--- src/rtl/uart_pkg.sv ---
// Shared definitions for the UART transmit scheduler: default widths, FSM state
// encoding and the counter-width helper.
package uart_pkg;

    localparam int unsigned UART_DATA_W = 8;
    localparam int unsigned UART_CNT_W  = 16;

    typedef enum logic [2:0] {
        StIdle,
        StPop,
        StLoad,
        StStart,
        StWait,
        StGap
    } sched_state_e;

    // Bits needed to hold 0..max_val, never less than one.
    function automatic int unsigned count_width(input int unsigned max_val);
        return (max_val > 0) ? $clog2(max_val + 1) : 1;
    endfunction

endpackage

--- src/rtl/uart_sched_timer.sv ---
// Loadable down-counter with a zero flag; holds at zero rather than wrapping.
module uart_sched_timer #(
    parameter int unsigned W = 8
) (
    input  logic         clk,
    input  logic         reset_n,
    input  logic         load,
    input  logic [W-1:0] load_val,
    input  logic         dec,
    output logic         zero
);

    logic [W-1:0] count_q, count_d;

    assign zero = (count_q == '0);

    always_comb begin
        count_d = count_q;
        if (load) begin
            count_d = load_val;
        end else if (dec && !zero) begin
            count_d = count_q - W'(1);
        end
    end

    always_ff @(posedge clk or negedge reset_n) begin
        if (!reset_n) begin
            count_q <= '0;
        end else begin
            count_q <= count_d;
        end
    end

endmodule

--- src/rtl/uart_tx_sched.sv ---
// Transmit scheduler: pops one byte from the TX FIFO, hands it to the transmitter,
// waits for frame completion with a timeout, then inserts an optional idle gap.
module uart_tx_sched
    import uart_pkg::*;
#(
    parameter int unsigned DATA_W         = UART_DATA_W,
    parameter int unsigned GAP_CYCLES     = 0,
    parameter int unsigned TIMEOUT_CYCLES = 65535,
    parameter int unsigned CNT_W          = UART_CNT_W
) (
    input  logic              clk,
    input  logic              reset_n,
    input  logic              enable,
    input  logic              cts_n,
    input  logic              fifo_empty,
    output logic              fifo_rd_en,
    input  logic [DATA_W-1:0] fifo_data_rd,
    input  logic              tx_busy,
    input  logic              tx_done,
    output logic              tx_start,
    output logic [DATA_W-1:0] tx_data,
    output logic              busy,
    output logic              err_timeout,
    input  logic              err_clr,
    output logic [CNT_W-1:0]  frames_sent
);

    localparam int unsigned TMO_W = count_width(TIMEOUT_CYCLES);
    localparam int unsigned GAP_W = count_width(GAP_CYCLES);
    // Timers are loaded with N-1 so the zero flag marks the Nth cycle in the state.
    localparam logic [TMO_W-1:0] TMO_LOAD = TMO_W'(TIMEOUT_CYCLES - 1);
    localparam logic [GAP_W-1:0] GAP_LOAD = GAP_W'((GAP_CYCLES > 0) ? GAP_CYCLES - 1 : 0);

    sched_state_e state_q, state_d;

    logic              tmo_load, tmo_dec, tmo_zero;
    logic              gap_load, gap_dec, gap_zero;
    logic              frame_done, timeout;
    logic [DATA_W-1:0] tx_data_q;
    logic              err_timeout_q;
    logic [CNT_W-1:0]  frames_sent_q;

    always_comb begin
        state_d    = state_q;
        fifo_rd_en = 1'b0;
        tx_start   = 1'b0;
        tmo_load   = 1'b0;
        tmo_dec    = 1'b0;
        gap_load   = 1'b0;
        gap_dec    = 1'b0;
        frame_done = 1'b0;
        timeout    = 1'b0;
        unique case (state_q)
            StIdle: begin
                if (enable && !cts_n && !fifo_empty) begin
                    state_d = StPop;
                end
            end
            StPop: begin
                fifo_rd_en = 1'b1;
                state_d    = StLoad;
            end
            StLoad: begin
                state_d = StStart;
            end
            StStart: begin
                if (!tx_busy) begin
                    tx_start = 1'b1;
                    tmo_load = 1'b1;
                    state_d  = StWait;
                end
            end
            StWait: begin
                tmo_dec = 1'b1;
                // A completion arriving on the last permitted cycle beats the timeout.
                if (tx_done) begin
                    frame_done = 1'b1;
                    if (GAP_CYCLES > 0) begin
                        gap_load = 1'b1;
                        state_d  = StGap;
                    end else begin
                        state_d = StIdle;
                    end
                end else if (tmo_zero) begin
                    timeout = 1'b1;
                    state_d = StIdle;
                end
            end
            StGap: begin
                if (gap_zero) begin
                    state_d = StIdle;
                end else begin
                    gap_dec = 1'b1;
                end
            end
            default: state_d = StIdle;
        endcase
    end

    always_ff @(posedge clk or negedge reset_n) begin
        if (!reset_n) begin
            state_q       <= StIdle;
            tx_data_q     <= '0;
            err_timeout_q <= 1'b0;
            frames_sent_q <= '0;
        end else begin
            state_q <= state_d;
            if (state_q == StLoad) begin
                tx_data_q <= fifo_data_rd;
            end
            if (timeout) begin
                err_timeout_q <= 1'b1;
            end else if (err_clr) begin
                err_timeout_q <= 1'b0;
            end
            if (frame_done) begin
                frames_sent_q <= frames_sent_q + CNT_W'(1);
            end
        end
    end

    uart_sched_timer #(
        .W(TMO_W)
    ) u_tmo_timer (
        .clk     (clk),
        .reset_n (reset_n),
        .load    (tmo_load),
        .load_val(TMO_LOAD),
        .dec     (tmo_dec),
        .zero    (tmo_zero)
    );

    uart_sched_timer #(
        .W(GAP_W)
    ) u_gap_timer (
        .clk     (clk),
        .reset_n (reset_n),
        .load    (gap_load),
        .load_val(GAP_LOAD),
        .dec     (gap_dec),
        .zero    (gap_zero)
    );

    assign busy        = (state_q != StIdle);
    assign tx_data     = tx_data_q;
    assign err_timeout = err_timeout_q;
    assign frames_sent = frames_sent_q;

endmodule

--- config.mk ---
export PLATFORM = asap7
export DESIGN_NAME = uart_tx_sched
export DESIGN_NICKNAME = d
export VERILOG_FILES = /design/src/rtl/uart_pkg.sv /design/src/rtl/uart_sched_timer.sv /design/src/rtl/uart_tx_sched.sv
export SDC_FILE = /design/constraint.sdc
export NUM_CORES = 1
export LEC_CHECK = 0
export BUFFER_PORTS_ARGS = -buffer_cell BUFx3_ASAP7_75t_R
export CELL_PAD_IN_SITES_DETAIL_PLACEMENT = 0
export CELL_PAD_IN_SITES_GLOBAL_PLACEMENT = 2
export CORE_UTILIZATION = 25
export CORNER = BC
export DETAILED_ROUTE_END_ITERATION = 10
export PLACE_DENSITY = 0.6
export RECOVER_POWER = 25
export REMOVE_ABC_BUFFERS = 1
export SLEW_MARGIN = 20
export SYNTH_ARGS = -nofsm -noshare
export SYNTH_HDL_FRONTEND = slang
export SYNTH_SLANG_ARGS = --single-unit
--- constraint.sdc ---
# times in ps, capacitances in fF
create_clock -name clk -period 170 [get_ports clk]
set_input_delay 0 -clock clk [delete_from_list [all_inputs] [get_ports clk]]
set_output_delay 0 -clock clk [all_outputs]
set_load 10 [all_outputs]
==> results of run 1 <==
==> synth_stat cells <==
cell type    number
OR4x1            15
OA211x2           3
AO221x1           2
AND2x2           10
NAND3x1           3
BUFx3             1
NAND2x1           5
AND5x1            3
AO32x1            1
NAND2x2           1
BUFx6f            3
INVx1            48
AOI211x1          1
NOR2x1           11
OAI21x1           4
AO31x2            1
XNOR2x2           6
DFFASRHQNx1      45
OA21x2            6
OR2x2             4
XNOR2x1           7
AO21x1           21
AO211x2           1
INVx2             1
NOR3x1            2
TIEHIx1           1
AOI21x1           4
AND3x1           11
OR3x1            12
OR5x1             6
BUFx2             7
AND4x1            7
==> per-stage QoR <==
step	hold WS [ps]	cell area, sq um	util [%]	TNS, ps
detailed placement	14.2	47.7	33.5	-45.5
global placement	14.2	47.7	33.5	-32.2
finish	1.64	54.3	38.1	-207
floorplan	-16.9	37.0	-	-878
CTS	0.127	53.7	37.7	-237
global route	0.857	54.3	38.1	-382
==> area by class of cell <==
cell class,instances,area [sq um],area share [%]
sequential,45,17.1,31.4
multi-input combinational,147,16.6,30.6
timing repair buffer,140,12.8,23.6
tap,88,2.57,4.73
inverter,49,2.19,4.03
tie,45,1.97,3.63
clock buffer,8,1.09,2.01
==> state kept, by name, indices dropped and copies added, names as in the netlist <==
signal,flops
u_tmo_timer.count_q,16
tx_data,8
err_timeout,1
frames_sent,16
state_q,3
u_gap_timer.count_q,1
==> worst min path at each step <==
stage	start	end	slack [ps]	cells after the start
after CTS	fifo_data_rd[2]	tx_data[2]	0.1	5
after detailed placement	fifo_data_rd[3]	tx_data[3]	14	2
final	cts_n	state_q[0]	2	5
after global placement	fifo_data_rd[3]	tx_data[3]	14	2
after floorplan	reset_n	err_timeout	-17	0
after global routing	cts_n	state_q[0]	0.9	5
==> report_power, final <==
group	switching, mW	internal (mW)
clock	0.134	0.163
combinational	0.639	0.521
sequential	0.0789	0.486
==> routing by layer <==
layer | share of wire [%] | global-route usage [%] | vias up
M1 | - | - | 1157
M2 | 40 | 11.2 | 1644
M3 | 50 | 10.4 | 119
M4 | 6.7 | 1.81 | 34
M5 | 3.4 | 1.89 | 0
M6 | 0 | 0 | 0
M7 | 0 | 0 | -
==> cells by family (layout without fill, tap and decap cells) <==
kind of cell | count (synthesis) | count (layout) | share of synthesized area, %
compound gates | 44 | 44 | 13.2
simple gates | 90 | 90 | 24.6
flops | 45 | 45 | 47.2
xor+xnor | 13 | 13 | 6.05
buf+inv | 60 | 197 | 8.83
other cells | 1 | 45 | 0.121
==> timing repair <==
item | in CTS | in global routing
pin swaps | 7 | 6
endpoints found under the hold margin | 60 | 1
setup buffers | 8 | 7
hold buffers | 35 | 1
cloned | 2 | 0
setup endpoints to repair | 30 | 37
resized for setup | 30 | 4
==> critical path, delay by kind of cell (launching register included) <==
family | cells | cell delay [ps]
AND/OR/NAND/NOR | 3 | 75
flip-flops | 1 | 45
XOR/XNOR | 1 | 21
buffers and inverters | 2 | 34
==> flow_metrics.py, run 1 <==
metrics = {
    "cts": {
        "numCtsBuffers": 5,
        "clock-root-buffer": "BUFx4",
        "htreeDepth": 2,
        "path_clk_slew_ps": 20,
        "ctsLongestPathBuffers": 2,
        "insertion_delay_ps": 44,
        "clock_sinks": 45,
        "cts_tree": "done",
    },
    "floorplanning": {
        "coreArea_sq_um": 142,
        "io_pins": 44,
        "die_x_um": 14.0,
        "rows": 44,
        "start_util_pct": 25.4,
        "die_h_um": 14.0,
        "fp.dieArea_sq_um": 197,
    },
    "sta": {
        "rsz0062_at_grt": "yes",
        "fin_crit_sh_pct": 110,
        "worstMarginPinSlew_ps": 156,
        "relSlewSlack_pct": 51.2,
        "hold_viol": 0,
        "setup_ws_ps": -17.3,
        "fmax_mhz": 5340,
        "setup_viol": 29,
        "final_max_slew_viol_count": 0,
        "skew_ps": 2.14,
        "fin_crit_ps": 187,
    },
    "layout": {
        "n_antenna_cell": 0,
        "mostFrequentLayoutCell": "BUFx3",
        "final_cell_mix": "88 x BUFx3, 47 x INVx1, 45 x DFFASRHQNx1, 45 x TIEHIx1, 37 x BUFx2",
        "fin_nets": 449,
        "instances_no_fill": 522,
        "drive_above_1_share_pct": 44.7,
        "syn2layout_area_growth_pct": 50.2,
        "fillers": 718,
    },
    "global_routing": {
        "grt_pass1_wl_mm": 1.29,
        "track_usage_pct": 5.20,
        "grt_pass1_vias": 2780,
        "grt_max_degree": 46,
        "grt_overflow_total": 0,
    },
    "detailed_routing": {
        "wl_um": 793,
        "drc": 0,
        "first_pass_iters": 3,
        "drtIter0Drc": 62,
        "routedWlPerCell_um": 1.52,
        "dr_wl_m3_um": 393,
        "vias": 2954,
        "ant_nets": 0,
        "viasPerCell": 5.66,
        "wl_m2_um": 320,
        "dr_wl_m4_um": 53,
    },
    "placed_design": {
        "dp_hpwl_um": 553,
        "routabilityCongestion": 0.523,
        "post-place-cells": 463,
        "place_ws_ps": -10.6,
        "io_buffers": 43,
    },
    "pwr": {
        "p_leak_nw": 31.4,
        "peakVddDrop_mv": 6.26,
        "p_per_area_nw_per_um2": 37200,
        "power.total_mw": 2.02,
    },
    "setup_path": {
        "crit_slowest_cell": "DFFASRHQNx1",
        "worstPathArrival_ps": 219,
        "path_class": "reg -> reg",
        "crit_fanout": 6,
        "r2r_end": "frames_sent[12]",
        "critPathLaunch": "state_q[1]",
        "reg2regPathDepth": 6,
        "worst_ep_required_time_ps": 202,
        "end_kind": "register",
        "cpPeakStageDelay_ps": 45,
        "regToRegStartpoint": "state_q[1]",
        "endpoint": "frames_sent[12]",
        "crit_chain": "BUFx3 > NAND2x2 > OR5x1 > BUFx6f > OR5x1 > XNOR2x2",
        "critPathLaunchType": "register",
        "cp_common_cell": "OR5x1",
        "r2r_slack_ps": -17,
    },
    "logic_synthesis": {
        "synth_area_sq_um": 36.1,
        "synthCells": 253,
        "synth.distinct_cells": 32,
        "ys_warn_count": 1,
        "synth_top_area_share_pct": 47.2,
        "postSynthAreaPerCell_sq_um": 0.143,
        "synthTopCellsByArea": "DFFASRHQNx1 47%, INVx1 5.8%, AO21x1 5.1%",
        "seq_area_frac_synth_pct": 47.2,
        "yosys.area.top_type": "DFFASRHQNx1",
        "ys_ff_latch": 45,
    },
    "run_status": {
        "violations": "setup timing",
        "status": "finished with violations",
    },
    "flow_run": {
        "drv_cap": 0,
    },
    "min_path": {
        "hold_path.class": "in -> reg",
    },
}
No activity file was read; power rests on OpenSTA's default activity.
==> inputs of run 2 (changes only) <==
--- a/config.mk
+++ b/config.mk
@@ -5,12 +5,14 @@
 export SDC_FILE = /design/constraint.sdc
 export NUM_CORES = 1
 export LEC_CHECK = 0
+export ABC_CLOCK_PERIOD_IN_PS = 170
 export BUFFER_PORTS_ARGS = -buffer_cell BUFx3_ASAP7_75t_R
 export CELL_PAD_IN_SITES_DETAIL_PLACEMENT = 0
 export CELL_PAD_IN_SITES_GLOBAL_PLACEMENT = 2
 export CORE_UTILIZATION = 25
 export CORNER = BC
 export DETAILED_ROUTE_END_ITERATION = 10
+export GPL_TIMING_DRIVEN = 0
 export PLACE_DENSITY = 0.6
 export RECOVER_POWER = 25
 export REMOVE_ABC_BUFFERS = 1
==> constraint.sdc (replaced) <==
# times in ps, capacitances in fF
create_clock -name clk -period 170 [get_ports clk]
set_input_delay 34 -clock clk [delete_from_list [all_inputs] [get_ports clk]]
set_output_delay 34 -clock clk [all_outputs]
set_load 10 [all_outputs]
==> run 2 against run 1 <==
The run still ends with setup timing unresolved. Via count shrank 4.0%. Total power shrank 7.6%. Final cell count shrank 6.9%. Final area shrank 5.2%. Sequential share of layout area grew 1.7 points. Maximum frequency shrank 7.9%. Die area is the same. Clock power shrank 23%. Critical path depth is the same. Critical path type unchanged. Critical endpoint is now frames_sent[14]. Largest cell class is now multi-input combinational cells. Highest routed layer unchanged.
==> flow_metrics.py, run 2 (synthesis gave the netlist of run 1 again) <==
metrics = {
    "setup_path": {
        "critPathLaunchType": "register",
        "worst_ep_required_time_ps": 201,
        "path_class": "reg -> reg",
        "end_kind": "register",
        "worstPathArrival_ps": 235,
        "crit_fanout": 5,
        "r2r_slack_ps": -33,
    },
    "sta": {
        "setup_viol": 33,
        "fmax_mhz": 4920,
        "holdWs_ps": 2.95,
        "setup_ws_ps": -33.4,
        "worstMarginPinSlew_ps": 162,
        "fin_crit_sh_pct": 120,
        "final_max_slew_viol_count": 0,
        "finalSetupTns_ps": -578,
        "fin_crit_ps": 203,
        "skew_ps": 3.42,
        "rsz0062_at_grt": "yes",
        "hold_viol": 0,
        "relSlewSlack_pct": 49.5,
    },
    "cts": {
        "htreeDepth": 2,
        "ctsLongestPathBuffers": 2,
        "path_clk_slew_ps": 20,
        "clock_sinks": 45,
        "cts_tree": "done",
        "insertion_delay_ps": 45,
        "clock-root-buffer": "BUFx4",
        "numCtsBuffers": 5,
    },
    "pwr": {
        "p_switching_mw": 0.844,
        "power_frac_seq_pct": 30.1,
        "peakVddDrop_mv": 5.84,
        "comb_power_share_pct": 57.7,
        "p_int_mw": 1.02,
        "power_frac_clock_pct": 12.2,
        "p_per_area_nw_per_um2": 36300,
        "p_leak_nw": 28.6,
        "swShare_pct": 45.2,
    },
    "placed_design": {
        "dp_hpwl_um": 499,
        "io_buffers": 43,
        "post-place-cells": 417,
        "dpl-instance-area_sq_um": 43.4,
        "routabilityCongestion": 0.517,
        "place_ws_ps": -72.2,
    },
    "detailed_routing": {
        "viasPerCell": 5.83,
        "wl_um": 819,
        "drtIter0Drc": 50,
        "drc": 0,
        "ant_nets": 0,
        "routedWlPerCell_um": 1.69,
        "first_pass_iters": 2,
        "vias": 2835,
    },
    "run_status": {
        "violations": "setup timing",
        "status": "finished with violations",
    },
    "floorplanning": {
        "fp.dieArea_sq_um": 197,
        "die_h_um": 14.0,
        "start_util_pct": 25.4,
        "die_x_um": 14.0,
        "coreArea_sq_um": 142,
        "io_pins": 44,
        "rows": 44,
    },
    "flow_run": {
        "drv_cap": 0,
    },
    "global_routing": {
        "grt_overflow_total": 0,
        "grt_max_degree": 46,
        "track_usage_pct": 5.16,
        "grt_pass1_vias": 2598,
        "grt_pass1_wl_mm": 1.28,
    },
    "layout": {
        "drive_above_1_share_pct": 41.2,
        "fin_nets": 413,
        "syn2layout_area_growth_pct": 42.4,
        "final_cell_mix": "76 x BUFx3, 45 x DFFASRHQNx1, 45 x TIEHIx1, 40 x INVx1, 21 x AO21x1",
        "final_area_sq_um": 51.5,
        "instances_no_fill": 486,
        "mostFrequentLayoutCell": "BUFx3",
        "n_antenna_cell": 0,
    },
    "min_path": {
        "hold_path.class": "in -> reg",
    },
}
## run 2: cell types whose count changed in the layout (fill, tap and decap cells not counted), sizes merged
cell	change
AND3	+1
OR5	+1
NAND3	+1
AND4	+1
INV	+2
BUF	-42
## run 2: routing by layer
layer	part of all wire, %	GRT usage (%)	routed length (um)	up-vias
M7	0	0	0	-
M6	0	0	0	0
M5	2.8	1.72	23	0
M4	5.6	1.69	46	32
M3	49	9.94	402	102
M2	42	11.9	346	1607
M1	-	-	-	1094
## run 2: layout make-up
type	instances	area (sq um)
Fill cell	738	91.0
Multi-Input combinational cell	151	17.3
Sequential cell	45	17.1
Timing Repair Buffer	100	9.43
Tap cell	88	2.57
Inverter	49	2.35
Tie cell	45	1.97
Clock buffer	6	0.583
Clock inverter	2	0.175
## run 2: critical path, stage by stage, from the launching register on
cell and delay [ps]:
DFFASRHQNx1 53, BUFx3 22, NAND2x2 9, OR5x2 47, BUFx3 18, OR4x1 30
XNOR2x1 10
## run 2: timing repair
action                                  in CTS  in global routing
gates resized for setup                     30                 24
hold buffers                                 8                  0
pin swaps                                   21                 29
hold endpoints to repair                     8                  0
setup buffers                               32                 18
endpoints found under the setup margin      52                 47
gates cloned                                 2                  2
## run 2: power groups by stage
stage,clock [mW],combinational (mW),sequential [mW]
2_1_floorplan,0,0.613,0.598
3_3_place_gp,0,0.782,0.614
3_5_place_dp,0,0.784,0.612
4_1_cts,0.236,0.976,0.569
5_1_grt,0.248,1.12,0.569
6_report,0.228,1.08,0.562
## run 2: worst paths after layout
path / start / to / depth (start not counted)
setup reg to reg: state_q[1] / frames_sent[14] / 6
max in group asynchronous: reset_n / u_tmo_timer.count_q[11] / 1
hold / removal: err_clr / err_timeout / 3
min in group asynchronous: reset_n / err_timeout / 1
hold reg to reg: u_tmo_timer.count_q[15] / u_tmo_timer.count_q[15] / 1
setup / recovery: state_q[1] / frames_sent[14] / 6
## run 2: through the flow
stage,total power [mW],util (%)
after global routing,1.94,36.1
after detailed placement,1.40,30.4
after global placement,1.40,30.4
after CTS,1.78,34.4
after floorplan,1.21,-
final,1.87,36.1
==> inputs of run 3 (changes only) <==
--- a/config.mk
+++ b/config.mk
@@ -13,7 +13,7 @@
 export CORNER = BC
 export DETAILED_ROUTE_END_ITERATION = 10
 export GPL_TIMING_DRIVEN = 0
-export PLACE_DENSITY = 0.6
+export PLACE_DENSITY_LB_ADDON = 0.1
 export RECOVER_POWER = 25
 export REMOVE_ABC_BUFFERS = 1
 export SLEW_MARGIN = 20
==> run 3 against run 2 <==
The flow still finishes with violations (setup timing). Setup slack improved by 2.4 ps. Wire length increased by 9.6%. Total power increased by 8.0%. Die area unchanged. Count of clock-buffer cells in the layout unchanged. First-iteration DRC count increased by 24%. Final area increased by 4.2%. Clock skew decreased by 0.57 ps. Maximum frequency increased by 1.2%. Highest routed layer unchanged.
==> flow_metrics.py, run 3 (synthesis gave the netlist of run 1 again) <==
metrics = {
    "floorplanning": {
        "io_pins": 44,
        "start_util_pct": 25.4,
        "die_x_um": 14.0,
        "fp.dieArea_sq_um": 197,
        "rows": 44,
        "coreArea_sq_um": 142,
        "die_h_um": 14.0,
    },
    "cts": {
        "path_clk_slew_ps": 22,
        "insertion_delay_ps": 45,
        "htreeDepth": 2,
        "clock_sinks": 45,
        "ctsLongestPathBuffers": 2,
        "cts_tree": "done",
        "clock-root-buffer": "BUFx4",
        "numCtsBuffers": 5,
    },
    "layout": {
        "syn2layout_area_growth_pct": 48.3,
        "drive_above_1_share_pct": 43.8,
        "fillers": 737,
        "n_antenna_cell": 0,
        "final_cell_mix": "76 x BUFx3, 45 x DFFASRHQNx1, 45 x TIEHIx1, 39 x INVx1, 21 x AO21x1",
        "mostFrequentLayoutCell": "BUFx3",
        "fin_nets": 421,
    },
    "setup_path": {
        "worst_ep_required_time_ps": 136,
        "r2r_end": "frames_sent[12]",
        "crit_slowest_cell": "DFFASRHQNx1",
        "crit_chain": "BUFx3 > NOR3x2 > NAND2x2 > INVx4 > BUFx12f",
        "regToRegStartpoint": "state_q[0]",
        "r2r_slack_ps": -24,
        "worstPathArrival_ps": 167,
        "crit_fanout": 6,
        "end_kind": "output pin",
        "path_class": "reg -> out",
        "reg2regPathDepth": 5,
        "cpPeakStageDelay_ps": 49,
        "critPathLaunchType": "register",
    },
    "detailed_routing": {
        "drtIter0Drc": 62,
        "wl_um": 898,
        "vias": 2889,
        "ant_nets": 0,
        "viasPerCell": 5.85,
        "first_pass_iters": 3,
        "routedWlPerCell_um": 1.82,
        "drc": 0,
    },
    "run_status": {
        "status": "finished with violations",
        "violations": "setup timing",
    },
    "sta": {
        "fin_crit_ps": 201,
        "finalSetupTns_ps": -378,
        "setup_viol": 35,
        "holdWs_ps": 10.7,
        "final_max_slew_viol_count": 0,
        "relSlewSlack_pct": 51.3,
        "setup_ws_ps": -31.0,
        "skew_ps": 2.85,
        "worstMarginPinSlew_ps": 156,
        "fin_crit_sh_pct": 118,
        "rsz0062_at_grt": "yes",
        "hold_viol": 0,
        "fmax_mhz": 4980,
    },
    "pwr": {
        "p_leak_nw": 30.8,
        "p_per_area_nw_per_um2": 37600,
        "p_switching_mw": 0.884,
        "comb_power_share_pct": 59.0,
        "swShare_pct": 43.8,
        "p_int_mw": 1.13,
        "peakVddDrop_mv": 7.08,
        "power_frac_seq_pct": 27.6,
        "power_frac_clock_pct": 13.4,
    },
    "min_path": {
        "hold_path_end": "tx_data[7]",
        "hold_depth": 3,
        "hold_path.class": "in -> reg",
        "min-delay-start": "fifo_data_rd[7]",
    },
    "placed_design": {
        "io_buffers": 43,
        "dp_hpwl_um": 516,
        "routabilityCongestion": 0.507,
    },
    "global_routing": {
        "track_usage_pct": 5.69,
        "grt_max_degree": 46,
        "grt_overflow_total": 0,
        "grt_pass1_vias": 2586,
        "grt_pass1_wl_mm": 1.37,
    },
    "flow_run": {
        "drv_cap": 0,
    },
}
[run 3: area by class of cell]
type	count	area, sq um	share of cell area, %
well taps	88	2.57	4.79
inverters	49	2.38	4.43
multi-input cells	150	17.9	33.3
flip-flops and latches	45	17.1	31.8
repair buffers	109	10.8	20.2
clock inverters	2	0.190	0.354
clock buffers	6	0.744	1.39
tie cells	45	1.97	3.67
[run 3: layer usage]
metal,global-route usage [%],vias up,wire length [um]
M7,0,-,0
M5,1.89,0,26
M1,-,1106,-
M6,0,0,0
M4,1.95,25,62
M3,10.2,112,411
M2,13.9,1646,397
[run 3: power by group through the flow]
| stage | Sequential, mW | Clock [mW] | Combinational [mW] |
|---|---|---|---|
| 2_1_floorplan | 0.598 | 0 | 0.613 |
| 3_3_place_gp | 0.615 | 0 | 0.785 |
| 3_5_place_dp | 0.615 | 0 | 0.786 |
| 4_1_cts | 0.565 | 0.282 | 1.08 |
| 5_1_grt | 0.564 | 0.293 | 1.24 |
| 6_report | 0.556 | 0.270 | 1.19 |
[run 3: through the flow]
stage	instance area [sq um]	power, mW	instances	setup slack, ps	util, %
finish	53.6	2.02	494	-31.0	37.6
global route	53.6	2.09	494	-38.7	37.6
CTS	50.9	1.93	475	-38.7	35.7
detailed placement	43.4	1.40	417	-77.3	30.4
global placement	43.4	1.40	417	-76.5	30.4
floorplan	37.0	1.21	286	-44.1	-
[run 3: worst max path at each step]
stage	startpoint	slack (ps)	cells after the start	to
final	state_q[0]	-31	5	tx_start
after global routing	state_q[0]	-39	5	tx_start
after CTS	state_q[0]	-39	4	fifo_rd_en
after detailed placement	state_q[2]	-77	4	u_tmo_timer.count_q[12]
after global placement	state_q[2]	-76	4	u_tmo_timer.count_q[12]
after floorplan	state_q[2]	-44	4	u_tmo_timer.count_q[12]
[run 3: timing repair]
item / CTS / global route
pin swaps: 35 / 30
setup buffers: 39 / 20
setup endpoints to repair: 54 / 54
hold buffers: 9 / 0
hold endpoints to repair: 9 / 0
gates resized for setup: 53 / 26
cloned: 2 / 1
[run 3: critical path, delay by kind of cell (launching register included)]
kind                   cells  cell delay [ps]
flip-flops                 1               49
buffers and inverters      3               44
AND/OR/NAND/NOR            2               24
